===== src/rtl/audio_mix_sched_if.sv =====
// audio_mix_sched_if: sample handshakes from the two audio sources
// (A = sound generator, B = speech) into the mixer/scheduler.
// master = upstream sources, slave = audio_mix_sched.
interface audio_mix_sched_if #(
   parameter int AUDIO_BITS = 16
);
   logic [AUDIO_BITS-1:0] a_data;
   logic                  a_valid;
   logic                  a_ready;
   logic [AUDIO_BITS-1:0] b_data;
   logic                  b_valid;
   logic                  b_ready;

   modport master (
      output a_data, a_valid, b_data, b_valid,
      input  a_ready, b_ready
   );

   modport slave (
      input  a_data, a_valid, b_data, b_valid,
      output a_ready, b_ready
   );
endinterface


===== src/rtl/audio_mix_sched.sv =====
// audio_mix_sched: paces two audio sources to a fixed sample tick, mixes
// them with saturation and applies mute gain before the sigma-delta DAC.
// Optional feature macro: AUDIO_SOFTMUTE_EN
//   defined   -> gain ramps 0..2^GAIN_BITS one step per tick (click-free)
//   undefined -> hard mute, d is either the mix or 0, no multiplier
module audio_mix_sched #(
   parameter int AUDIO_BITS = 16,
   parameter int CLK_DIV    = 256,
   parameter int GAIN_BITS  = 6
) (
   input  logic                  clk,
   input  logic                  reset_n,
   input  logic                  enable,
   audio_mix_sched_if.slave      src,
   output logic [AUDIO_BITS-1:0] d,
   output logic                  tick,
   output logic                  muted,
   output logic                  clip,
   output logic [1:0]            underrun
);

   localparam int CW = (CLK_DIV > 2) ? $clog2(CLK_DIV) : 1;
   localparam logic [CW-1:0] CNT_LAST = CW'(CLK_DIV - 1);
   localparam logic [CW-1:0] CNT_ONE  = CW'(1);
   localparam logic [AUDIO_BITS-1:0] MAXV = {1'b0, {(AUDIO_BITS-1){1'b1}}};
   localparam logic [AUDIO_BITS-1:0] MINV = {1'b1, {(AUDIO_BITS-1){1'b0}}};

   typedef enum logic [1:0] {
      MUTED     = 2'd0,
      RAMP_UP   = 2'd1,
      RUN       = 2'd2,
      RAMP_DOWN = 2'd3
   } state_t;

   // ------------------------------------------------------------------
   // Sample tick divider
   // ------------------------------------------------------------------
   logic [CW-1:0] cnt;

   // free-running 0..CLK_DIV-1 counter; tick is its terminal count
   always_ff @(posedge clk or negedge reset_n) begin
      if (!reset_n)            cnt <= '0;
      else if (cnt == CNT_LAST) cnt <= '0;
      else                     cnt <= cnt + CNT_ONE;
   end

   assign tick = (cnt == CNT_LAST);

   // ------------------------------------------------------------------
   // Per-source holding register, full flag and last-value (hold) reg
   // ------------------------------------------------------------------
   logic [1:0][AUDIO_BITS-1:0] s_data;
   logic [1:0][AUDIO_BITS-1:0] s_cur;
   logic [1:0]                 s_valid;
   logic [1:0]                 s_ready;
   logic [1:0]                 full;

   assign s_data  = {src.b_data, src.a_data};
   assign s_valid = {src.b_valid, src.a_valid};
   assign src.a_ready = s_ready[0];
   assign src.b_ready = s_ready[1];

   for (genvar g = 0; g < 2; g++) begin : g_src
      logic [AUDIO_BITS-1:0] hold_r;
      logic [AUDIO_BITS-1:0] last_r;
      logic                  full_r;
      logic                  xfer;

      // the tick consumes the held sample, so a new one may enter that cycle
      assign s_ready[g] = !full_r || tick;
      assign xfer       = s_valid[g] && s_ready[g];
      // an empty register at tick falls back to sample-and-hold
      assign s_cur[g]   = full_r ? hold_r : last_r;
      assign full[g]    = full_r;

      // load on handshake; a tick-cycle load is kept for the next tick
      always_ff @(posedge clk or negedge reset_n) begin
         if (!reset_n) begin
            hold_r <= '0;
            last_r <= '0;
            full_r <= 1'b0;
         end else begin
            if (xfer) begin
               hold_r <= s_data[g];
               full_r <= 1'b1;
            end else if (tick) begin
               full_r <= 1'b0;
            end
            if (tick && full_r) last_r <= hold_r;
         end
      end
   end

   // ------------------------------------------------------------------
   // Saturating mix
   // ------------------------------------------------------------------
   logic [AUDIO_BITS:0]   sum;
   logic                  sat;
   logic [AUDIO_BITS-1:0] mix;

   // one guard bit is enough for two operands; disagreeing top bits = overflow
   always_comb begin
      sum = {s_cur[0][AUDIO_BITS-1], s_cur[0]} + {s_cur[1][AUDIO_BITS-1], s_cur[1]};
      sat = sum[AUDIO_BITS] ^ sum[AUDIO_BITS-1];
      mix = sum[AUDIO_BITS-1:0];
      if (sat) mix = sum[AUDIO_BITS] ? MINV : MAXV;
   end

   // ------------------------------------------------------------------
   // Gain and output register
   // ------------------------------------------------------------------
   state_t                state;
   logic [AUDIO_BITS-1:0] out_val;

`ifdef AUDIO_SOFTMUTE_EN
   localparam logic [GAIN_BITS:0] GFULL = {1'b1, {GAIN_BITS{1'b0}}};
   localparam logic [GAIN_BITS:0] GONE  = {{GAIN_BITS{1'b0}}, 1'b1};

   logic [GAIN_BITS:0]                 gain;
   logic [GAIN_BITS:0]                 g_up;
   logic [GAIN_BITS:0]                 g_dn;
   logic signed [AUDIO_BITS+GAIN_BITS+1:0] prod;

   assign g_up = gain + GONE;
   assign g_dn = gain - GONE;
   // gain is unsigned 0..2^GAIN_BITS; >>> floors toward -inf
   assign prod    = $signed(mix) * $signed({1'b0, gain});
   assign out_val = AUDIO_BITS'(prod >>> GAIN_BITS);

   // tick-paced output update and ramped-gain FSM; gain used is pre-step
   always_ff @(posedge clk or negedge reset_n) begin
      if (!reset_n) begin
         state    <= MUTED;
         gain     <= '0;
         d        <= '0;
         muted    <= 1'b1;
         clip     <= 1'b0;
         underrun <= '0;
      end else begin
         clip     <= 1'b0;
         underrun <= '0;
         if (tick) begin
            d        <= out_val;
            clip     <= sat;
            underrun <= ~full;
            case (state)
               MUTED: if (enable) begin
                  gain  <= g_up;
                  state <= (g_up == GFULL) ? RUN : RAMP_UP;
                  muted <= 1'b0;
               end
               RAMP_UP, RAMP_DOWN: begin
                  if (enable) begin
                     gain  <= g_up;
                     state <= (g_up == GFULL) ? RUN : RAMP_UP;
                  end else begin
                     gain <= g_dn;
                     if (g_dn == '0) begin
                        state <= MUTED;
                        muted <= 1'b1;
                     end else begin
                        state <= RAMP_DOWN;
                     end
                  end
               end
               RUN: if (!enable) begin
                  gain  <= g_dn;
                  state <= RAMP_DOWN;
               end
               default: begin
                  state <= MUTED;
                  gain  <= '0;
                  muted <= 1'b1;
               end
            endcase
         end
      end
   end
`else
   // hard mute: enable seen at the tick switches that very update
   assign out_val = enable ? mix : '0;

   // tick-paced output update and two-state mute FSM
   always_ff @(posedge clk or negedge reset_n) begin
      if (!reset_n) begin
         state    <= MUTED;
         d        <= '0;
         muted    <= 1'b1;
         clip     <= 1'b0;
         underrun <= '0;
      end else begin
         clip     <= 1'b0;
         underrun <= '0;
         if (tick) begin
            d        <= out_val;
            clip     <= sat;
            underrun <= ~full;
            case (state)
               MUTED: if (enable) begin
                  state <= RUN;
                  muted <= 1'b0;
               end
               RUN: if (!enable) begin
                  state <= MUTED;
                  muted <= 1'b1;
               end
               default: begin
                  state <= MUTED;
                  muted <= 1'b1;
               end
            endcase
         end
      end
   end
`endif

endmodule


===== src/flat_wrapper.sv =====
// flat-port wrapper written by rule: the top's interface ports become plain ports
module audio_mix_sched_flat 
#(
   parameter int AUDIO_BITS = 16,
   parameter int CLK_DIV    = 256,
   parameter int GAIN_BITS  = 6
)
  (clk, reset_n, enable, d, tick, muted, clip, underrun, src_a_data, src_a_valid, src_b_data, src_b_valid, src_a_ready, src_b_ready);
  audio_mix_sched_if #(.AUDIO_BITS(AUDIO_BITS)) src_i ();
  input  logic clk;
  input  logic reset_n;
  input  logic enable;
  output logic [AUDIO_BITS-1:0] d;
  output logic tick;
  output logic muted;
  output logic clip;
  output logic [1:0] underrun;
  input wire logic [$bits(src_i.a_data)-1:0] src_a_data;
  input wire logic [$bits(src_i.a_valid)-1:0] src_a_valid;
  input wire logic [$bits(src_i.b_data)-1:0] src_b_data;
  input wire logic [$bits(src_i.b_valid)-1:0] src_b_valid;
  output wire logic [$bits(src_i.a_ready)-1:0] src_a_ready;
  output wire logic [$bits(src_i.b_ready)-1:0] src_b_ready;
  assign src_i.a_data = src_a_data;
  assign src_i.a_valid = src_a_valid;
  assign src_i.b_data = src_b_data;
  assign src_i.b_valid = src_b_valid;
  assign src_a_ready = src_i.a_ready;
  assign src_b_ready = src_i.b_ready;
  audio_mix_sched #(.AUDIO_BITS(AUDIO_BITS), .CLK_DIV(CLK_DIV), .GAIN_BITS(GAIN_BITS)) u_core (.clk(clk), .reset_n(reset_n), .enable(enable), .src(src_i), .d(d), .tick(tick), .muted(muted), .clip(clip), .underrun(underrun));
endmodule

===== config.mk =====
export PLATFORM = asap7
export DESIGN_NAME = audio_mix_sched_flat
export DESIGN_NICKNAME = d
export VERILOG_FILES = /design/src/rtl/audio_mix_sched_if.sv /design/src/rtl/audio_mix_sched.sv /design/src/flat_wrapper.sv
export SDC_FILE = /design/constraint.sdc
export NUM_CORES = 1
export LEC_CHECK = 0
export ABC_CLOCK_PERIOD_IN_PS = 785
export BUFFER_PORTS_ARGS = -buffer_cell BUFx2_ASAP7_75t_R
export CAP_MARGIN = 10
export CORE_ASPECT_RATIO = 1.25
export CORE_UTILIZATION = 54
export CORNER = WC
export CTS_CLUSTER_SIZE = 12
export DETAILED_ROUTE_END_ITERATION = 7
export GPL_ROUTABILITY_DRIVEN = 0
export PLACE_DENSITY = 0.85
export SYNTH_ARGS = -nofsm -noshare
export SYNTH_HDL_FRONTEND = slang
export SYNTH_SLANG_ARGS = --single-unit

===== constraint.sdc =====
# times in ps, capacitances in fF
create_clock -name clk -period 785 [get_ports clk]
set_input_delay 78.5 -clock clk [delete_from_list [all_inputs] [get_ports clk]]
set_output_delay 78.5 -clock clk [all_outputs]
set_load 1 [all_outputs]

===== asap7_excerpts/config.mk =====
# Excerpt of asap7/config.mk
# The design's config.mk overrides what is set with ?=.
export DONT_USE_CELLS          = *x1p*_ASAP7* *xp*_ASAP7*
export DONT_USE_CELLS          += SDF* ICG*
export PLACE_DENSITY ?= 0.60
export MIN_ROUTING_LAYER       ?= M2
export MIN_CLK_ROUTING_LAYER   ?= M4
export MAX_ROUTING_LAYER       ?= M7

===== asap7_excerpts/tech.lef =====
# Excerpt of asap7/lef/asap7_tech_1x_201209.lef
LAYER M1
  TYPE ROUTING ;
  DIRECTION VERTICAL ;
  PITCH 0.036 ;
  WIDTH 0.018 ;
END M1
LAYER M2
  TYPE ROUTING ;
  DIRECTION HORIZONTAL ;
  WIDTH 0.018 ;
  PITCH 0.045 0.036 ;
END M2
LAYER M3
  TYPE ROUTING ;
  DIRECTION VERTICAL ;
  PITCH 0.036 ;
  WIDTH 0.018 ;
END M3
LAYER M4
  TYPE ROUTING ;
  DIRECTION HORIZONTAL ;
  PITCH 0.048 ;
  WIDTH 0.024 ;
END M4
LAYER M5
  TYPE ROUTING ;
  DIRECTION VERTICAL ;
  PITCH 0.048 ;
  WIDTH 0.024 ;
END M5
LAYER M6
  TYPE ROUTING ;
  DIRECTION HORIZONTAL ;
  PITCH 0.064 ;
  WIDTH 0.032 ;
END M6
LAYER M7
  TYPE ROUTING ;
  DIRECTION VERTICAL ;
  PITCH 0.064 ;
  WIDTH 0.032 ;
  TYPE ROUTING ;
  DIRECTION VERTICAL ;
END M7
# Excerpt of asap7/lef/asap7sc7p5t_28_R_1x_220121a.lef
SITE asap7sc7p5t
  CLASS CORE ;
  SIZE 0.054 BY 0.270 ;
END asap7sc7p5t

===== asap7_excerpts/setRC.tcl =====
# Excerpt of asap7/setRC.tcl
# kohm/um and fF/um, for estimates until the routed wires are extracted.
set_layer_rc -layer M2 -resistance 4.62311E-02 -capacitance 1.84542E-01
set_layer_rc -layer M3 -resistance 3.63251E-02 -capacitance 1.53955E-01
set_layer_rc -layer M4 -resistance 2.03083E-02 -capacitance 1.89434E-01
set_layer_rc -layer M5 -resistance 1.93005E-02 -capacitance 1.71593E-01
set_layer_rc -layer M6 -resistance 1.18619E-02 -capacitance 1.76146E-01
set_layer_rc -layer M7 -resistance 1.25311E-02 -capacitance 1.47030E-01
set_wire_rc -signal -resistance 3.23151E-02 -capacitance 1.73323E-01
set_wire_rc -clock -resistance 5.13971E-02 -capacitance 1.44549E-01

===== asap7_excerpts/cells.lib =====
/* Excerpt of the cell library that the flow read, with its values unchanged. It holds, for a
   selection of cell families, the type with the most instances after synthesis of the first run. It
   also covers part of the worst setup path after layout of the first run. Some of that path's arcs
   have their delay table, in full. Where several tables fit an arc's edges, the slowest sets its
   delay; tables that set no delay on this path are left out. Further tables are examples, with
   their first few index points only. Units and nominal conditions, the same in each file, are given
   once. Everything else is left out. */
/* asap7/lib/NLDM/asap7sc7p5t_AO_RVT_SS_nldm_211120.lib.gz */
library (asap7sc7p5t_AO_RVT_SS_nldm_211120) {
  delay_model : table_lookup;
  capacitive_load_unit (1,ff);
  leakage_power_unit : "1pW";
  time_unit : "1ps";
  voltage_unit : "1V";
  nom_temperature : 100;
  nom_voltage : 0.63;
  operating_conditions (PVT_0P63V_100C) {
    process : 1;
    temperature : 100;
    voltage : 0.63;
  }
  lu_table_template (delay_template_7x7_x1) {
    variable_1 : input_net_transition;
    variable_2 : total_output_net_capacitance;
  }
  power_lut_template (power_template_7x7_x1) {
    variable_1 : input_transition_time;
    variable_2 : total_output_net_capacitance;
  }
  cell (AO21x1_ASAP7_75t_R) {
    area : 0.08748;
    leakage_power () {
      value : 1595.57;
    }
    pin (Y) {
      direction : output;
      function : "(A1 * A2) + (B)";
      timing () {
        related_pin : "B";
        timing_sense : positive_unate;
        timing_type : combinational;
        when : "(!A1 * A2)";
        cell_fall (delay_template_7x7_x1) {
          index_1 ("5, 10, 20, 40, 80, 160, 320");
          index_2 ("0.72, 1.44, 2.88, 5.76, 11.52, 23.04, 46.08");
          values ( \
            "31.2939, 35.9284, 43.8623, 58.3496, 86.4216, 142.189, 253.517", \
            "32.5565, 37.1781, 45.1118, 59.6041, 87.6796, 143.442, 254.774", \
            "34.9007, 39.5338, 47.4676, 61.9615, 90.0488, 145.816, 257.153", \
            "39.6074, 44.2429, 52.202, 66.7101, 94.7986, 150.574, 261.908", \
            "46.4002, 51.3717, 59.6695, 74.382, 102.516, 158.295, 269.628", \
            "56.1711, 61.4026, 69.9784, 84.9869, 113.421, 169.265, 280.581", \
            "69.7435, 75.4813, 84.6152, 100.108, 128.731, 184.926, 296.471" \
          );
        }
      }
      internal_power () {
        related_pin : "B";
        when : "(!A1 * !A2)";
        rise_power (power_template_7x7_x1) {
          index_1 ("5, 10");
          index_2 ("0.72, 1.44");
          values ( \
            "0.0825674, 0.085276", \
            "0.0801757, 0.0829891" \
          );
        }
      }
    }
    pin (A1) {
      direction : input;
      capacitance : 0.514506;
    }
    pin (A2) {
      direction : input;
      capacitance : 0.528252;
    }
    pin (B) {
      direction : input;
      capacitance : 0.529141;
    }
  }
}
/* asap7/lib/NLDM/asap7sc7p5t_OA_RVT_SS_nldm_211120.lib.gz */
library (asap7sc7p5t_OA_RVT_SS_nldm_211120) {
  lu_table_template (delay_template_7x7_x1) {
    variable_1 : input_net_transition;
    variable_2 : total_output_net_capacitance;
  }
  cell (OA211x2_ASAP7_75t_R) {
    area : 0.11664;
    pin (Y) {
      direction : output;
      function : "(A1 * B * C) + (A2 * B * C)";
      timing () {
        related_pin : "A1";
        timing_sense : positive_unate;
        timing_type : combinational;
        cell_fall (delay_template_7x7_x1) {
          index_1 ("5, 10, 20, 40, 80, 160, 320");
          index_2 ("1.44, 2.88, 5.76, 11.52, 23.04, 46.08, 92.16");
          values ( \
            "48.7493, 54.8439, 64.547, 80.7502, 109.99, 166.318, 278.167", \
            "49.9649, 56.0692, 65.7736, 81.9416, 111.195, 167.538, 279.357", \
            "52.2261, 58.3237, 67.9616, 84.1614, 113.373, 169.702, 281.57", \
            "56.8861, 62.9885, 72.6912, 88.8438, 118.083, 174.419, 286.267", \
            "65.9658, 72.1268, 81.8807, 97.9023, 127.023, 183.384, 295.138", \
            "79.7234, 86.2773, 96.5354, 113.163, 142.785, 199.203, 310.913", \
            "99.7409, 106.917, 117.877, 135.451, 165.633, 221.99, 334.234" \
          );
        }
      }
    }
    pin (A1) {
      direction : input;
      capacitance : 0.452518;
    }
    pin (A2) {
      direction : input;
      capacitance : 0.481403;
    }
    pin (B) {
      direction : input;
      capacitance : 0.364942;
    }
    pin (C) {
      direction : input;
      capacitance : 0.375156;
    }
  }
}
/* asap7/lib/NLDM/asap7sc7p5t_SEQ_RVT_SS_nldm_220123.lib */
library (asap7sc7p5t_SEQ_RVT_SS_nldm_220123) {
  power_lut_template (passive_power_template_7x1) {
    variable_1 : input_transition_time;
  }
  cell (DFFASRHQNx1_ASAP7_75t_R) {
    area : 0.37908;
    leakage_power () {
      value : 4004.39;
    }
    pin (QN) {
      direction : output;
      function : "IQN";
    }
    pin (CLK) {
      direction : input;
      capacitance : 0.433982;
      internal_power () {
        when : "(!D * !RESETN * !SETN * !QN)";
        rise_power (passive_power_template_7x1) {
          index_1 ("5, 10, 20");
          values ( \
            "0.212268, 0.210696, 0.208206" \
          );
        }
      }
    }
    pin (D) {
      direction : input;
      capacitance : 0.527811;
    }
    pin (RESETN) {
      direction : input;
      capacitance : 0.704025;
    }
    pin (SETN) {
      direction : input;
      capacitance : 1.02641;
    }
    ff (IQN,IQNN) {
      clear : "!SETN";
      clocked_on : "CLK";
      next_state : "!D";
      preset : "!RESETN";
    }
  }
}
/* asap7/lib/NLDM/asap7sc7p5t_SIMPLE_RVT_SS_nldm_211120.lib.gz */
library (asap7sc7p5t_SIMPLE_RVT_SS_nldm_211120) {
  lu_table_template (delay_template_7x7_x1) {
    variable_1 : input_net_transition;
    variable_2 : total_output_net_capacitance;
  }
  cell (AND2x2_ASAP7_75t_R) {
    area : 0.08748;
    leakage_power () {
      value : 2258.46;
    }
    pin (Y) {
      direction : output;
      function : "(A * B)";
    }
    pin (A) {
      direction : input;
      capacitance : 0.447496;
    }
    pin (B) {
      direction : input;
      capacitance : 0.490388;
    }
  }
  cell (FAx1_ASAP7_75t_R) {
    area : 0.20412;
    pin (CON) {
      direction : output;
      function : "(!A * !B) + (!A * !CI) + (!B * !CI)";
    }
    pin (SN) {
      direction : output;
      function : "(A * B * !CI) + (A * !B * CI) + (!A * B * CI) + (!A * !B * !CI)";
      timing () {
        related_pin : "CON";
        timing_sense : negative_unate;
        timing_type : combinational_fall;
        when : "(A * B * !CI)";
        cell_fall (delay_template_7x7_x1) {
          index_1 ("5, 10, 20, 40, 80, 160, 320");
          index_2 ("0.72, 1.44, 2.88, 5.76, 11.52, 23.04, 46.08");
          values ( \
            "12.6039, 17.5573, 27.3107, 46.6968, 85.3799, 162.684, 317.284", \
            "14.3896, 19.342, 29.1364, 48.5374, 87.2172, 164.574, 319.148", \
            "18.0133, 22.9981, 32.7617, 52.1549, 90.8735, 168.256, 322.784", \
            "24.0216, 30.1571, 40.2189, 59.6543, 98.2342, 175.656, 330.342", \
            "32.0357, 40.5144, 53.7964, 74.6572, 113.298, 190.663, 344.961", \
            "42.3928, 54.2927, 72.6105, 100.436, 142.833, 220.702, 375.271", \
            "56.4104, 72.7694, 98.4662, 136.505, 194.663, 280.695, 434.569" \
          );
        }
      }
    }
    pin (A) {
      direction : input;
      capacitance : 1.68142;
    }
    pin (B) {
      direction : input;
      capacitance : 1.83977;
    }
    pin (CI) {
      direction : input;
      capacitance : 1.3961;
    }
  }
  cell (NOR2x1_ASAP7_75t_R) {
    area : 0.08748;
    leakage_power () {
      value : 1352.53;
    }
    pin (Y) {
      direction : output;
      function : "(!A * !B)";
    }
    pin (A) {
      direction : input;
      capacitance : 0.940205;
    }
    pin (B) {
      direction : input;
      capacitance : 0.955654;
    }
  }
}

# Word-level counts from Yosys, hierarchy flattened
# Cells that the tools add are included.
# W data, S select, Z words.
dict set report totals {
  reg_bits 96
  in_bits 37
  out_inout_bits 23
  elab_cells 49
}
dict set report classes {
  addsub 2
  eq_ne 4
  n_mux 17
  n_bitwise 2
  reduce_logical 12
}
# operator count
set op_table {}
lappend op_table {{$mux W16} 5}
lappend op_table {{$add A16 B16 Y17} 1}
lappend op_table {{$add A8 B1 Y8 const B} 1}
lappend op_table {{$eq A8 B8 Y1 const B} 1}
lappend op_table {{$mux W8} 1}
lappend op_table {{$mux W1} 6}
lappend op_table {{$mux W2} 3}
lappend op_table {{$logic_and A1 B1 Y1} 4}
lappend op_table {{$ne A2 B2 Y1 const B} 2}
lappend op_table {{$pmux W2 S2} 1}
lappend op_table {{$reduce_bool A2 Y1} 2}
lappend op_table {{$reduce_and A3 Y1} 1}
lappend op_table {{$eq A2 B2 Y1 const B} 1}
lappend op_table {{$logic_not A1 Y1} 2}
lappend op_table {{$logic_not A2 Y1} 1}
lappend op_table {{$logic_or A1 B1 Y1} 2}
lappend op_table {{$not A2 Y2} 1}
lappend op_table {{$pmux W1 S2} 1}
lappend op_table {{$xor A1 B1 Y1} 1}

# Logic depth before layout (Yosys ltp)
# Gate-level depths: netlist of the first run.
dict set report depth {
  ltp_word 5
  mapped_depth 17
  depth_no_buf 15
}

# Worst setup path before layout of the first run
# Ideal clock, no wire load.
dict set report synth_path {
  path_kind {register to register}
  from {reg u_core.g_src[0].full_r}
  to {reg u_core.d[14]}
  setup_time_ps 11.2
  t_arrival_ps 845.4
  required_ps 773.8
  path_slack_ps -71.5
  path_stages_with_launch 17
  path_buffers 2
  synth_period_minus_slack_ps 856.5
  path_cell_list {DFFASRHQNx1 INVx1 BUFx3 AO21x1 XOR2x2 AND3x2 AO21x1 OA22x2 OA211x2 OA211x2 OR2x2 FAx1 NOR2x1 OR4x1 AO21x1 OA211x2 BUFx2}
}
dict set report synth_via {
  elab_chain_cells 5
  elab_cells_between_ends 6
  classes_between {1 x add/sub; 4 x mux; 1 x bitwise}
}
# element line_no
set synth_lines {}
lappend synth_lines {{start: declaration} audio_mix_sched.sv:66} ;# logic full_r;
lappend synth_lines {{start signal: assignment} audio_mix_sched.sv:81} ;# full_r <= 1'b0;
lappend synth_lines {{start signal: assignment} audio_mix_sched.sv:85} ;# full_r <= 1'b1;
lappend synth_lines {{start signal: assignment} audio_mix_sched.sv:87} ;# full_r <= 1'b0;
lappend synth_lines {{$mux W16 (*)} audio_mix_sched.sv:73} ;# assign s_cur[g] = full_r ? hold_r : last_r;
lappend synth_lines {{$add A16 B16 Y17 (*)} audio_mix_sched.sv:103} ;# sum = {s_cur[0][AUDIO_BITS-1], s_cur[0]} + {s_cur[1][AUDIO_BITS-1], s_cur[1]};
lappend synth_lines {{$mux W16 / $xor A1 B1 Y1 (equally long branches)} {audio_mix_sched.sv:106, audio_mix_sched.sv:104}}
lappend synth_lines {{$mux W16 (*)} audio_mix_sched.sv:106} ;# if (sat) mix = sum[AUDIO_BITS] ? MINV : MAXV;
lappend synth_lines {{$mux W16 (*)} audio_mix_sched.sv:181} ;# assign out_val = enable ? mix : '0;
lappend synth_lines {{end signal: assignment} audio_mix_sched.sv:195} ;# d <= out_val;
lappend synth_lines {{end: declaration} audio_mix_sched.sv:15} ;# output logic [AUDIO_BITS-1:0] d,
# Mark *: on every way between the ends. The rest lies on a longest branch, timed or not.
# A chain may end at the register's enable or synchronous reset.

# Final worst setup path of the first run
dict set report layout_path {
  from {reg u_core.g_src[0].full_r}
  to {reg u_core.d[3]}
}
# Same word-level chain as after synthesis.

# Use of the excerpt's cells after synthesis of the first run
# cell count total_area_um2
set synth_cells_by_type {}
lappend synth_cells_by_type {DFFASRHQNx1 95 36.013}
lappend synth_cells_by_type {AO21x1 71 6.211}
lappend synth_cells_by_type {AND2x2 43 3.762}
lappend synth_cells_by_type {NOR2x1 40 3.499}
lappend synth_cells_by_type {OA211x2 5 0.583}
lappend synth_cells_by_type {FAx1 2 0.408}
lappend synth_cells_by_type {{other types (32)} 255 26.157}
lappend synth_cells_by_type {total 511 76.632}

# Slew, load and delay along the final worst setup path of the first run
# Extracted parasitics: loads include the wires, and delays are computed at the effective capacitance, not at the whole load.
dict set report layout_launch {
  path_kind {register to register}
  launch_clock_arrival_ps 94.1
}
# cell arc edges wire_delay_in_ps in_slew_ps load_cap_fF cell_delay_ps
set layout_arcs {}
lappend layout_arcs {DFFASRHQNx1 {CLK to QN} {rise to fall} 0.0 41.8 2.93 117.1}
lappend layout_arcs {BUFx3 {A to Y} {fall to fall} 0.2 60.8 3.25 46.7}
lappend layout_arcs {AND2x4 {A to Y} {fall to fall} 0.2 20.1 0.76 30.4}
lappend layout_arcs {AO21x2 {B to Y} {fall to fall} 0.1 10.8 3.32 46.3}
lappend layout_arcs {XOR2x2 {B to Y} {fall to fall} 0.7 28.1 1.56 46.2}
lappend layout_arcs {AND3x2 {A to Y} {fall to fall} 0.2 19.3 1.41 29.2}
lappend layout_arcs {AO21x1 {B to Y} {fall to fall} 0.1 13.7 1.31 37.1}
lappend layout_arcs {OA22x2 {B2 to Y} {fall to fall} 0.2 21.1 1.34 43.7}
lappend layout_arcs {OA211x2 {C to Y} {fall to fall} 0.2 18.1 1.28 58.9}
lappend layout_arcs {OA211x2 {A1 to Y} {fall to fall} 0.1 23.1 0.58 49.3}
lappend layout_arcs {OR2x2 {B to Y} {fall to fall} 0.0 19.9 1.48 38.9}
lappend layout_arcs {FAx1 {CI to CON} {fall to rise} 0.1 17.6 0.75 31.8}
lappend layout_arcs {FAx1 {CON to SN} {rise to fall} 0.0 57.1 0.65 26.7}
lappend layout_arcs {BUFx3 {A to Y} {fall to fall} 0.0 39.1 3.53 41.3}
lappend layout_arcs {AND2x4 {B to Y} {fall to fall} 0.2 20.0 3.27 32.9}
lappend layout_arcs {NOR2x2 {A to Y} {fall to rise} 0.3 16.1 2.51 20.6}
lappend layout_arcs {AND2x2 {A to Y} {rise to rise} 0.1 40.5 1.32 36.8}
lappend layout_arcs {AND3x1 {C to Y} {rise to rise} 0.1 17.8 0.68 36.7}
lappend layout_arcs {OR2x2 {B to Y} {rise to rise} 0.1 19.3 0.56 27.4}
dict set report layout_path_end {
  t_arrival_ps 895.1
  required_ps 851.6
  path_slack_ps -43.5
}

==> PnR_summary.wiki, run 1 <==
{| class="wikitable"
! Metric !! Value
|-
| M2 Track Usage GR || 0.200
|-
| Total half-perimeter wirelength after legalization and detailed placement || 1190 um
|-
| Kind of path behind the tightest hold check || primary input to flip-flop
|-
| Synthesized netlist cell count || 511
|-
| Yosys warnings || 1
|-
| P_leak || 1020 nW
|-
| DP Cell Count || 807
|-
| M4 routing resource usage after global routing || 0.0177
|-
| Vias in the first global route || roughly 5200
|-
| Worst-case setup slack after placement || -64.6 ps
|-
| GRT Overall Usage || 0.0969
|-
| Kind of start point of the critical path || flip-flop
|-
| Unique masters post-synth || 38
|-
| Share of post-route cells with drive strength above 1 || 0.380
|-
| Total number of vias || roughly 5300
|-
| Number of standard-cell rows in the floorplan || 49
|-
| Global Route M3 Usage || 0.219
|-
| Setup crit end kind || flip-flop
|-
| Slew of the pin with the lowest slew margin || 275 ps
|-
| Number of nets in the final layout || 762
|-
| Global route hottest layer || M3
|-
| Sequential area share after synthesis || 0.470
|-
| Flip-flop and latch count after synthesis || 95
|-
| Violations in the final reports || setup timing
|-
| Area of the mapped netlist || 76.6 sq um
|-
| I/O pins || 60
|-
| Worst hold-check slack || around 5.8 ps
|-
| Worst slew slack as a fraction of its limit || 0.140
|-
| Maximum number of pins on one net before global-route repair || 55
|-
| Final wirelength || 1480 um
|-
| Insertion delay of the later-clocked pin in the worst-skew pair || between 90 and 100 ps
|-
| Clock H-tree levels || 3
|-
| Multi-input gate area in the final layout || 36.5 sq um
|-
| Status || finished, violations left
|-
| Maximum clock rate || between 1000 and 1500 MHz
|-
| Port bufs || 59
|-
| Number of buffers created by CTS || 9
|-
| First-pass iteration count of the detailed router || 4
|-
| Post-CTS Hold Buffers || 0
|-
| Die area || just under 200 sq um
|-
| GRT overflow || 0
|-
| Pwr per Cell Area || around 2400 nW/um^2
|-
| Arrival time reported for the critical path endpoint || 895 ps
|-
| Iteration-0 DRC Markers || approximately 140
|-
| Antenna diode count || 0
|-
| Storage cell area || 36.0 sq um
|-
| Initial core utilization || 0.547
|-
| Share of the cycle needed by the critical path after routing || 1.06
|-
| Clk_skew || ~7.6 ps
|-
| Die boundary height || 15.3 um
|-
| CTS tree || built
|-
| Capture point of the critical path || u_core.d[3]$_DFFE_PN0P_
|-
| Clock sink count || 95
|-
| Number of cells on the worst reg-to-reg path || 17
|-
| Max-slew violations || 0
|-
| Die X-Extent || 12.7 um
|-
| Unrepaired setup endpoints after global routing || yes
|-
| Worst setup margin || -43.5 ps
|-
| Final non-filler cell total || 825
|-
| Setup slack, reg-to-reg || -44 ps
|-
| CTS Root Cell || BUFx4
|-
| Number of DRC violations after detailed routing || 0
|-
| Dominant register cell in the synthesized netlist || DFFASRHQNx1
|-
| Crit path launch || u_core.g_src[0].full_r$_DFFE_PN0P_
|-
| Share of synthesized flip-flops with an asynchronous set or reset || 1.00
|-
| Core utilization of the finished layout || 0.667
|-
| Post-route minimum period || 829 ps
|-
| Critical path fanouts, max || 4
|-
| Required time of the worst setup path || 852 ps
|-
| Bufs on Longest Clock Path || 2
|-
| Layout overhead on the synthesized area || 21.8%
|-
| Average vias per placed instance || 6.47
|-
| Number of nets with antenna violations after detailed routing || 0
|-
| Worst flop-to-flop path endpoint || u_core.d[3]$_DFFE_PN0P_
|-
| Clock-pin slew reported for the worst setup and hold paths after clock tree synthesis || 43 ps
|-
| Avg Cell Area, Syn || 0.150 sq um
|-
| Class of the most critical setup path || flip-flop to flip-flop
|-
| Avg WL per Cell || 1.79 um
|-
| Number of fill cells in the layout || 706
|-
| Startpoint of the lowest-slack register-to-register path || u_core.g_src[0].full_r$_DFFE_PN0P_
|-
| Number of failing hold endpoints at the final stage || 0
|-
| Worst IR drop on VDD || between 1 and 1.5 mV
|-
| Maxcap violations || 0
|-
| Area of the placeable core || 140 sq um
|-
| Total of endpoints with negative setup slack in the final report || 15
|-
| Wire length of the first global-routing pass || 2440 um
|}
==> power by group <==
group / leakage, nW / switching (W) / internal (W) / total [W]
sequential: 207 / 0.00000478 / 0.0000807 / 0.0000857
clock: 25.5 / 0.0000368 / 0.0000235 / 0.0000603
combinational: 784 / 0.0000361 / 0.0000437 / 0.0000806
total: 1020 / 0.0000777 / 0.000148 / 0.000227
==> logic make-up after synthesis <==
logic type / share of synthesized area
compound gates: 0.207
xor+xnor: 0.0607
fa+ha+maj: 0.0190
buf+inv: 0.0569
flops: 0.470
other cells: 0.000571
simple gates: 0.186
==> metal layers <==
layer	wire (um)	up-vias
M1	-	2032
M2	481	2935
M3	823	318
M4	120	53
M5	53	0
M6	0	0
M7	0	-
==> per-stage QoR <==
step / area, sq um / TNS (ps) / power [W]
after floorplan: 81.0 / -720 / 0.000143
after global placement: 91.1 / -601 / 0.000163
after detailed placement: 91.1 / -917 / 0.000165
after CTS: 93.3 / -421 / 0.000226
after global routing: 93.4 / -802 / 0.000234
final: 93.4 / -545 / 0.000227
==> how the worst min path moves through the flow <==
stage | endpoint | start | slack, ps | cells past startpoint
after floorplan | u_core.muted$_DFFE_PN1P_ | reset_n | 36 | 0
after global placement | u_core.g_src[1].last_r[12]$_DFFE_PN0P_ | u_core.g_src[1].last_r[12]$_DFFE_PN0P_ | 81 | 1
after detailed placement | u_core.g_src[1].last_r[10]$_DFFE_PN0P_ | u_core.g_src[1].last_r[10]$_DFFE_PN0P_ | 82 | 1
after CTS | u_core.g_src[0].hold_r[12]$_DFFE_PN0P_ | src_a_data[12] | 4 | 2
after global routing | u_core.g_src[0].hold_r[9]$_DFFE_PN0P_ | src_a_data[9] | 0.01 | 2
final | u_core.g_src[0].hold_r[12]$_DFFE_PN0P_ | src_a_data[12] | 6 | 2
==> placed cells by master, fill, tap and decap left out, types with 13 or more instances in the layout <==
cell type / n
BUFx2: 123
NAND2x1: 22
TIEHIx1: 95
XOR2x2: 20
AND3x1: 29
AOI21x1: 30
INVx1: 37
DFFASRHQNx1: 95
AO21x1: 70
NOR2x1: 38
OA21x2: 13
AND2x2: 41
==> cell type report <==
| class | instances | share of cell area |
|---|---|---|
| tap | 98 | 0.0306 |
| multi-input combinational | 347 | 0.391 |
| inverter | 40 | 0.0197 |
| sequential | 95 | 0.386 |
| timing repair buffer | 135 | 0.110 |
| clock buffer | 11 | 0.0128 |
| clock inverter | 4 | 0.00593 |
| tie | 95 | 0.0445 |
==> registers in the layout, summed over array words and instances, names as in the netlist, 2 cells and up <==
| signal | count |
|---|---|
| u_core.g_src.hold_r | 32 |
| u_core.d | 16 |
| u_core.underrun | 2 |
| u_core.g_src.last_r | 32 |
| u_core.cnt | 8 |
| u_core.g_src.full_r | 2 |
==> Yosys cell counts, drive strengths merged (3+ instances only) <==
| cell | number | share of area |
|---|---|---|
| OAI21 | 6 | 0.0091 |
| NOR2 | 40 | 0.046 |
| OR2 | 10 | 0.011 |
| BUF | 28 | 0.033 |
| AND2 | 44 | 0.051 |
| XNOR2 | 9 | 0.019 |
| OR3 | 9 | 0.010 |
| AO32 | 3 | 0.0046 |
| OA211 | 5 | 0.0076 |
| INV | 40 | 0.024 |
| NAND2 | 23 | 0.027 |
| AND3 | 31 | 0.036 |
| OA21 | 13 | 0.017 |
| AOI21 | 30 | 0.046 |
| AO21 | 73 | 0.084 |
| AO221 | 10 | 0.019 |
| DFFASRHQN | 95 | 0.47 |
| XOR2 | 20 | 0.042 |
| MAJ | 8 | 0.014 |
==> worst max-delay path, cell delays in order (launching register included) <==
cell and delay (ps):
DFFASRHQNx1 117, BUFx3 47, AND2x4 30, AO21x2 46
XOR2x2 46, AND3x2 29, AO21x1 37, OA22x2 44
OA211x2 59, OA211x2 49, OR2x2 39, FAx1 58
BUFx3 41, AND2x4 33, NOR2x2 21, AND2x2 37
AND3x1 37, OR2x2 27
==> timing repair <==
| item | CTS | global route |
|---|---|---|
| endpoints found under the setup margin | 15 | 15 |
| setup buffers | 3 | 0 |
| hold endpoints to repair | 0 | 0 |
| resized for setup | 7 | 2 |
| pin swaps | 11 | 1 |
| cloned | 0 | 0 |
No activity file was read; power rests on OpenSTA's default activity.
==> inputs of run 2 (changes only) <==
--- a/config.mk
+++ b/config.mk
@@ -5,7 +5,7 @@
 export SDC_FILE = /design/constraint.sdc
 export NUM_CORES = 1
 export LEC_CHECK = 0
-export ABC_CLOCK_PERIOD_IN_PS = 785
+export ABC_CLOCK_PERIOD_IN_PS = 750
 export BUFFER_PORTS_ARGS = -buffer_cell BUFx2_ASAP7_75t_R
 export CAP_MARGIN = 10
 export CORE_ASPECT_RATIO = 1.25
==> constraint.sdc (replaced) <==
# times in ps, capacitances in fF
create_clock -name clk -period 750 [get_ports clk]
set_input_delay 75 -clock clk [delete_from_list [all_inputs] [get_ports clk]]
set_output_delay 75 -clock clk [all_outputs]
set_load 1 [all_outputs]
==> run 2 against run 1 <==
Net effect:
- the run ends with hold timing, setup timing unresolved
- cell area increased by 7.4%
- global-route usage increased by 0.34 points
- non-clock buffer count increased by 80
- count of clock-buffer cells in the layout increased by 2
- worst setup slack got worse by 47 ps
- first-iteration DRC count decreased by 19%
- routed wire length increased by 5.8%
- fmax decreased by 1.4%
- combinational power increased by 18%
- critical path type unchanged
- critical endpoint unchanged
- largest cell class unchanged
- largest power group is now combinational cells
- highest routed layer unchanged
==> PnR_summary.wiki, run 2 (synthesized netlist as in run 1, its figures left out) <==
{| class="wikitable"
! Metric !! Value
|-
| Worst setup margin || -90.2 ps
|-
| GRT overflow || 0
|-
| Most frequent cells in the layout || BUFx2, DFFASRHQNx1, TIEHIx1, AO21x1, AND2x2
|-
| Vias in the first global route || roughly 5400
|-
| Number of standard-cell rows in the floorplan || 49
|-
| Share of the cycle needed by the critical path after routing || 1.12
|-
| Post-route minimum period || 840 ps
|-
| Status || finished, violations left
|-
| WL M2 || a little over 500 um
|-
| I/O pins || 60
|-
| Maximum number of pins on one net before global-route repair || 53
|-
| Worst hold-check slack || -0.509 ps
|-
| Kind of path behind the tightest hold check || primary input to async pin
|-
| Most common library cell in the layout ignoring fill and taps || BUFx2
|-
| Chain of cells forming the critical path || BUFx6f, AND2x4, AO21x2, XOR2x2, AND3x2, AO21x1, OA22x2, OA211x2, OA211x2, OR2x2, FAx1, BUFx3, AND2x4, NOR2x2, AND2x2, AND3x1, OR2x2
|-
| Clk_skew || about 7.8 ps
|-
| Critical path fanouts, max || 5
|-
| Kind of start point of the critical path || flip-flop
|-
| Bufs on Longest Clock Path || 2
|-
| Unrepaired setup endpoints after global routing || yes
|-
| Port bufs || between 50 and 60
|-
| Number of buffers created by CTS || 9
|-
| Slew of the pin with the lowest slew margin || 214 ps
|-
| Number of nets with antenna violations after detailed routing || 0
|-
| Clock H-tree levels || 3
|-
| Number of failing hold endpoints at the final stage || 2
|-
| CTS Root Cell || BUFx4
|-
| Die area || 194 sq um
|-
| Pwr per Cell Area || between 2000 and 3000 nW/um^2
|-
| Layout overhead on the synthesized area || 30.8%
|-
| Total of endpoints with negative setup slack in the final report || 17
|-
| Average vias per placed instance || about 6.3
|-
| Total number of vias || 5713
|-
| Clock sink count || 95
|-
| Crit path largest cell delay || about 120 ps
|-
| P_leak || 1160 nW
|-
| M3 routed WL || around 860 um
|-
| Biggest registers after layout || u_core.g_src.hold_r x32, u_core.g_src.last_r x32, u_core.d x16
|-
| Maxcap violations || 0
|-
| Worst slew slack as a fraction of its limit || 0.332
|-
| Maximum clock rate || 1190 MHz
|-
| GRT Overall Usage || 0.100
|-
| Worst-case setup slack after placement || -106 ps
|-
| Worst-path cell with the longest stage delay || DFFASRHQNx1
|-
| Wire length of the first global-routing pass || 2510 um
|-
| Final wirelength || 1560 um
|-
| Iteration-0 DRC Markers || roughly 120
|-
| Arrival time reported for the critical path endpoint || slightly above 900 ps
|-
| Max-slew violations || 0
|-
| Die boundary height || 15.3 um
|-
| Clock-pin slew reported for the worst setup and hold paths after clock tree synthesis || 43 ps
|-
| Wire length on M4 || 137 um
|-
| Number of nets in the final layout || 842
|-
| Insertion delay of the later-clocked pin in the worst-skew pair || 98 ps
|-
| First-pass iteration count of the detailed router || 4
|-
| Initial core utilization || 0.547
|-
| Avg WL per Cell || 1.72 um
|-
| Required time of the worst setup path || roughly 820 ps
|-
| Antenna diode count || 0
|-
| Number of DRC violations after detailed routing || 0
|-
| CTS tree || built
|-
| Setup crit end kind || flip-flop
|-
| Violations in the final reports || hold timing, setup timing
|-
| Class of the most critical setup path || flip-flop to flip-flop
|-
| Area of the placeable core || 140 sq um
|-
| Die X-Extent || 12.7 um
|-
| Worst IR drop on VDD || 1.29 mV
|-
| Share of post-route cells with drive strength above 1 || 0.447
|-
| Total half-perimeter wirelength after legalization and detailed placement || 1190 um
|}
## run 2: cell count changes in the layout (fill, tap and decap cells not counted), moves of 3 or more
cell / before / now
BUFx3: 8 / 11
AO21x2: 3 / 6
BUFx6f: 4 / 12
AO21x1: 70 / 67
BUFx2: 123 / 191
## run 2: per-layer routing
layer | global-route usage | vias to the layer above | share of wire
M3 | 0.225 | 361 | 0.55
M5 | 0.0354 | 0 | 0.042
M7 | 0 | - | 0
M4 | 0.0232 | 61 | 0.088
M6 | 0 | 0 | 0
M1 | - | 2193 | -
M2 | 0.204 | 3098 | 0.32
## run 2: layout make-up
cell class,instances,area [sq um]
tie,95,4.16
clock inverter,3,0.292
timing repair buffer,215,16.8
tap,98,2.86
sequential,95,36.0
clock buffer,13,1.55
inverter,40,1.85
multi-input combinational,347,36.7
fill,623,39.8
## run 2: critical path: cells and delay by family (launching register included)
family / cells / cell delay, ps
flip-flops: 1 / 117
AO/OA/AOI/OAI: 5 / 229
XOR/XNOR: 1 / 46
adder cells (fa/ha/maj): 1 / 70
AND/OR/NAND/NOR: 8 / 260
buffers and inverters: 2 / 89
## run 2: repair_timing
item,CTS,global route
setup buffers,10,1
pin swaps,25,1
setup endpoints to repair,16,17
resized for setup,26,3
hold buffers,9,22
endpoints found under the hold margin,9,22
gates cloned,2,0
## run 2: final timing paths
| check | start | end | slack, ps | cells past startpoint |
|---|---|---|---|---|
| worst max-delay path | u_core.g_src[1].full_r$_DFFE_PN0P_ | u_core.d[3]$_DFFE_PN0P_ | -90 | 17 |
| worst min-delay path | reset_n | u_core.cnt[0]$_DFF_PN0_ | -0.5 | 1 |
| worst max register to register | u_core.g_src[1].full_r$_DFFE_PN0P_ | u_core.d[3]$_DFFE_PN0P_ | -90 | 17 |
| worst min register to register | u_core.g_src[1].last_r[12]$_DFFE_PN0P_ | u_core.g_src[1].last_r[12]$_DFFE_PN0P_ | 83 | 1 |
| max in group asynchronous | reset_n | u_core.g_src[1].last_r[11]$_DFFE_PN0P_ | 542 | 2 |
| min in group clk | src_a_data[8] | u_core.g_src[0].hold_r[8]$_DFFE_PN0P_ | 8 | 2 |
## run 2: stage by stage
step	setup TNS [ps]	cells	total power, W	instance area (sq um)	utilization
finish	-1231	906	0.000255	100	0.716
global route	-1569	906	0.000262	100	0.716
CTS	-1029	883	0.000252	98.5	0.703
detailed placement	-1511	846	0.000176	94.1	0.672
global placement	-1135	846	0.000175	94.1	0.672
floorplan	-1251	605	0.000150	81.0	-
## run 2: report_power, final
group / internal [W] / leakage [nW] / switching [W] / total [W]
combinational: 0.0000529 / 923 / 0.0000417 / 0.0000955
clock: 0.0000312 / 31.6 / 0.0000394 / 0.0000706
sequential: 0.0000844 / 207 / 0.00000374 / 0.0000884
==> inputs of run 3 (changes only) <==
--- a/config.mk
+++ b/config.mk
@@ -5,6 +5,7 @@
 export SDC_FILE = /design/constraint.sdc
 export NUM_CORES = 1
 export LEC_CHECK = 0
+export ABC_AREA = 1
 export ABC_CLOCK_PERIOD_IN_PS = 750
 export BUFFER_PORTS_ARGS = -buffer_cell BUFx2_ASAP7_75t_R
 export CAP_MARGIN = 10
@@ -14,7 +15,8 @@
 export CTS_CLUSTER_SIZE = 12
 export DETAILED_ROUTE_END_ITERATION = 7
 export GPL_ROUTABILITY_DRIVEN = 0
-export PLACE_DENSITY = 0.85
+export PLACE_DENSITY = 0.84
+export SETUP_SLACK_MARGIN = 50.0
 export SYNTH_ARGS = -nofsm -noshare
 export SYNTH_HDL_FRONTEND = slang
 export SYNTH_SLANG_ARGS = --single-unit
==> run 3 against run 2 <==
Net effect:
- the flow finishes with violations (setup timing)
- synthesized area up 3.6%
- clock power down 3.4%
- register-to-register slack better by 88 ps
- clock skew up 0.082 ps
- fmax up 12%
- cell area down 3.3%
- synthesized cell count up 13%
- via count down 5.2%
- sequential cell count unchanged
- hold slack better by 8.2 ps
- largest cell class unchanged
- total power down 11%
==> PnR_summary.wiki, run 3 <==
{| class="wikitable"
! Metric !! Value
|-
| Maximum number of pins on one net before global-route repair || 63
|-
| Class of the most critical setup path || flip-flop to flip-flop
|-
| Initial core utilization || 0.556
|-
| Die X-Extent || 12.8 um
|-
| Most frequent cell after synthesis || DFFASRHQNx1
|-
| Worst IR drop on VDD || 1.17 mV
|-
| Critical path's top delay family || buffers and inverters
|-
| Min-Delay Endpoint || u_core.g_src[0].hold_r[14]$_DFFE_PN0P_
|-
| Avg WL per Cell || approximately 1.6 um
|-
| P_leak || roughly 1100 nW
|-
| Setup slack, reg-to-reg || -2 ps
|-
| Pwr per Cell Area || 2330 nW/um^2
|-
| Number of failing hold endpoints at the final stage || 0
|-
| CTS tree || built
|-
| Startpoint of the lowest-slack register-to-register path || u_core.g_src[1].full_r$_DFFE_PN0P_
|-
| Number of nets with antenna violations after detailed routing || 0
|-
| Required time of the worst setup path || a little over 800 ps
|-
| Biggest area consumer among synthesized cells || DFFASRHQNx1
|-
| Number of standard-cell rows in the floorplan || slightly below 50
|-
| Final wirelength || 1460 um
|-
| Number of nets in the final layout || 828
|-
| List of most frequent post-synthesis cells || DFFASRHQNx1, NAND2x1, INVx1, AO21x1, NOR2x1
|-
| Share of post-route cells with drive strength above 1 || 0.335
|-
| Most common library cell in the layout ignoring fill and taps || BUFx2
|-
| Share of synthesized flip-flops with an asynchronous set or reset || 1.00
|-
| Startpoint of the tightest hold check path || src_a_data[14]
|-
| Area of the placeable core || 143 sq um
|-
| Iteration-0 DRC Markers || 133
|-
| Clock H-tree levels || 3
|-
| GRT overflow || 0
|-
| M3 routed WL || 800 um
|-
| Share of the cycle needed by the critical path after routing || 1.00
|-
| Biggest registers after layout || u_core.g_src.hold_r x32, u_core.g_src.last_r x32, u_core.d x16
|-
| Total number of vias || 5415
|-
| Maxcap violations || 0
|-
| Worst slew slack as a fraction of its limit || 0.393
|-
| Die boundary height || 15.6 um
|-
| Avg Cell Area, Syn || 0.138 sq um
|-
| First-pass iteration count of the detailed router || 3
|-
| Unrepaired setup endpoints after global routing || yes
|-
| Bufs on Longest Clock Path || 2
|-
| Crit path launch || u_core.g_src[1].full_r$_DFFE_PN0P_
|-
| Critical path's most frequent cell || BUFx3
|-
| Number of DRC violations after detailed routing || 0
|-
| Post-synth top area share || 0.454
|-
| Most area-consuming cells after synthesis || DFFASRHQNx1, NAND2x1, AO21x1
|-
| Chain of cells forming the critical path || BUFx3, BUFx6f, AND2x2, AO21x1, XOR2x2, INVx1, NOR2x1, INVx2, NOR2x1, INVx1, OAI21x1, AO21x1, FAx1, BUFx3, NAND2x2, BUFx3, AND2x4, AND2x4, AO221x1
|-
| Power Total || 0.000226 W
|-
| Kind of start point of the critical path || flip-flop
|-
| Synthesized netlist cell count || 576
|-
| Total half-perimeter wirelength after legalization and detailed placement || between 1000 and 1500 um
|-
| Clock sink count || 95
|-
| Antenna diode count || 0
|-
| WL M2 || 472 um
|-
| Worst-path cell with the longest stage delay || DFFASRHQNx1
|-
| Unique masters post-synth || 30
|-
| Violations in the final reports || setup timing
|-
| Area of the mapped netlist || 79.4 sq um
|-
| Critical path fanouts, max || 7
|-
| Port bufs || just under 60
|-
| Clock-pin slew reported for the worst setup and hold paths after clock tree synthesis || roughly 44 ps
|-
| Vias in the first global route || 5147
|-
| Die area || 200 sq um
|-
| Crit path largest cell delay || 103 ps
|-
| Layout overhead on the synthesized area || 22.2%
|-
| Setup crit end kind || flip-flop
|-
| Number of cells on the worst reg-to-reg path || 19
|-
| Wire length of the first global-routing pass || 2400 um
|-
| Arrival time reported for the critical path endpoint || 820 ps
|-
| Worst setup margin || -2.02 ps
|-
| GRT Overall Usage || 0.0924
|-
| Worst flop-to-flop path endpoint || u_core.d[3]$_DFFE_PN0P_
|-
| Status || finished, violations left
|-
| Hold-critical path depth || 2
|-
| Insertion delay of the later-clocked pin in the worst-skew pair || a little under 100 ps
|-
| Total of endpoints with negative setup slack in the final report || 1
|-
| Average vias per placed instance || 6.07
|-
| Clk_skew || ~7.9 ps
|-
| Post-route minimum period || about 750 ps
|-
| Sum of buffers and inverters on the critical path || 7
|-
| Max-slew violations || 0
|-
| Most frequent cells in the layout || BUFx2, DFFASRHQNx1, TIEHIx1, NAND2x1, INVx1
|-
| Maximum clock rate || 1330 MHz
|-
| Flip-flop and latch count after synthesis || 95
|-
| Slew of the pin with the lowest slew margin || 194 ps
|-
| I/O pins || 60
|-
| Sequential area share after synthesis || 0.454
|-
| Yosys warnings || 1
|-
| Core utilization of the finished layout || 0.679
|-
| Wire length on M4 || 118 um
|-
| Kind of path behind the tightest hold check || primary input to flip-flop
|-
| Dominant register cell in the synthesized netlist || DFFASRHQNx1
|-
| CTS Root Cell || BUFx4
|-
| Number of buffers created by CTS || 9
|}
## run 3: per-layer routing
metal	up-vias	part of all wire	global-route usage
M5	0	0.048	0.0399
M4	55	0.081	0.0216
M2	2966	0.32	0.192
M3	257	0.55	0.197
M6	0	0	0
M1	2137	-	-
M7	-	0	0
## run 3: final cells by class
class | instances | area [sq um]
flip-flops and latches | 95 | 36.0
multi-input cells | 375 | 38.1
clock buffers | 11 | 1.27
fillers | 732 | 45.9
repair buffers | 132 | 10.2
clock inverters | 5 | 0.685
tie cells | 95 | 4.16
well taps | 98 | 2.86
inverters | 81 | 3.73
## run 3: worst max-delay path by stage
stage	endpoint	slack, ps	cells after the start
floorplan	u_core.d[3]$_DFFE_PN0P_	0.4	18
global placement	u_core.d[7]$_DFFE_PN0P_	-3	14
detailed placement	u_core.d[12]$_DFFE_PN0P_	-23	17
CTS	u_core.d[3]$_DFFE_PN0P_	17	19
global route	u_core.d[3]$_DFFE_PN0P_	-24	19
finish	u_core.d[3]$_DFFE_PN0P_	-2	19
## run 3: logic make-up (layout without fill, tap and decap cells)
logic type      count (synthesis)  count (layout)  synth area share
compound gates                156             156             0.201
xor+xnor                       21              21            0.0426
fa+ha+maj                       3               3           0.00680
buf+inv                       105             229            0.0722
flops                          95              95             0.454
other cells                     1              95          0.000551
simple gates                  195             195             0.223
## run 3: power breakdown
group	switching [W]	leakage [nW]	total, W	internal [W]
clock	0.0000410	29.4	0.0000682	0.0000272
combinational	0.0000352	816	0.0000699	0.0000338
sequential	0.00000418	212	0.0000877	0.0000833
total	0.0000804	1060	0.000226	0.000144
## run 3: timing repair
item	in CTS	in global routing
cloned	2	0
hold buffers	1	24
pin swaps	6	12
gates resized for setup	11	0
setup buffers	15	3
hold endpoints to repair	32	24
setup endpoints to repair	16	16
## run 3: worst register-to-register path, stage delays in order (launching register included)
cell and delay (ps):
DFFASRHQNx1 103, BUFx3 44, BUFx6f 34, AND2x2 33, AO21x1 39, XOR2x2 47
INVx1 25, NOR2x1 27, INVx2 17, NOR2x1 15, INVx1 18, OAI21x1 19
AO21x1 42, FAx1 78, BUFx3 46, NAND2x2 20, BUFx3 29, AND2x4 29
AND2x4 26, AO221x1 34
## run 3: metrics by stage
step | worst slack, ps | std cells | hold WS [ps] | setup TNS, ps | instance area, sq um
finish | -2.02 | 892 | 7.69 | -2.02 | 97.0
detailed placement | -23.4 | 831 | 81.9 | -206 | 91.2
global placement | -2.62 | 831 | 80.8 | -11.2 | 91.2
CTS | 16.8 | 865 | 2.32 | 0 | 95.0
global route | -24.1 | 892 | 0.869 | -147 | 97.0
floorplan | 0.384 | 670 | 32.2 | 0 | 84.0
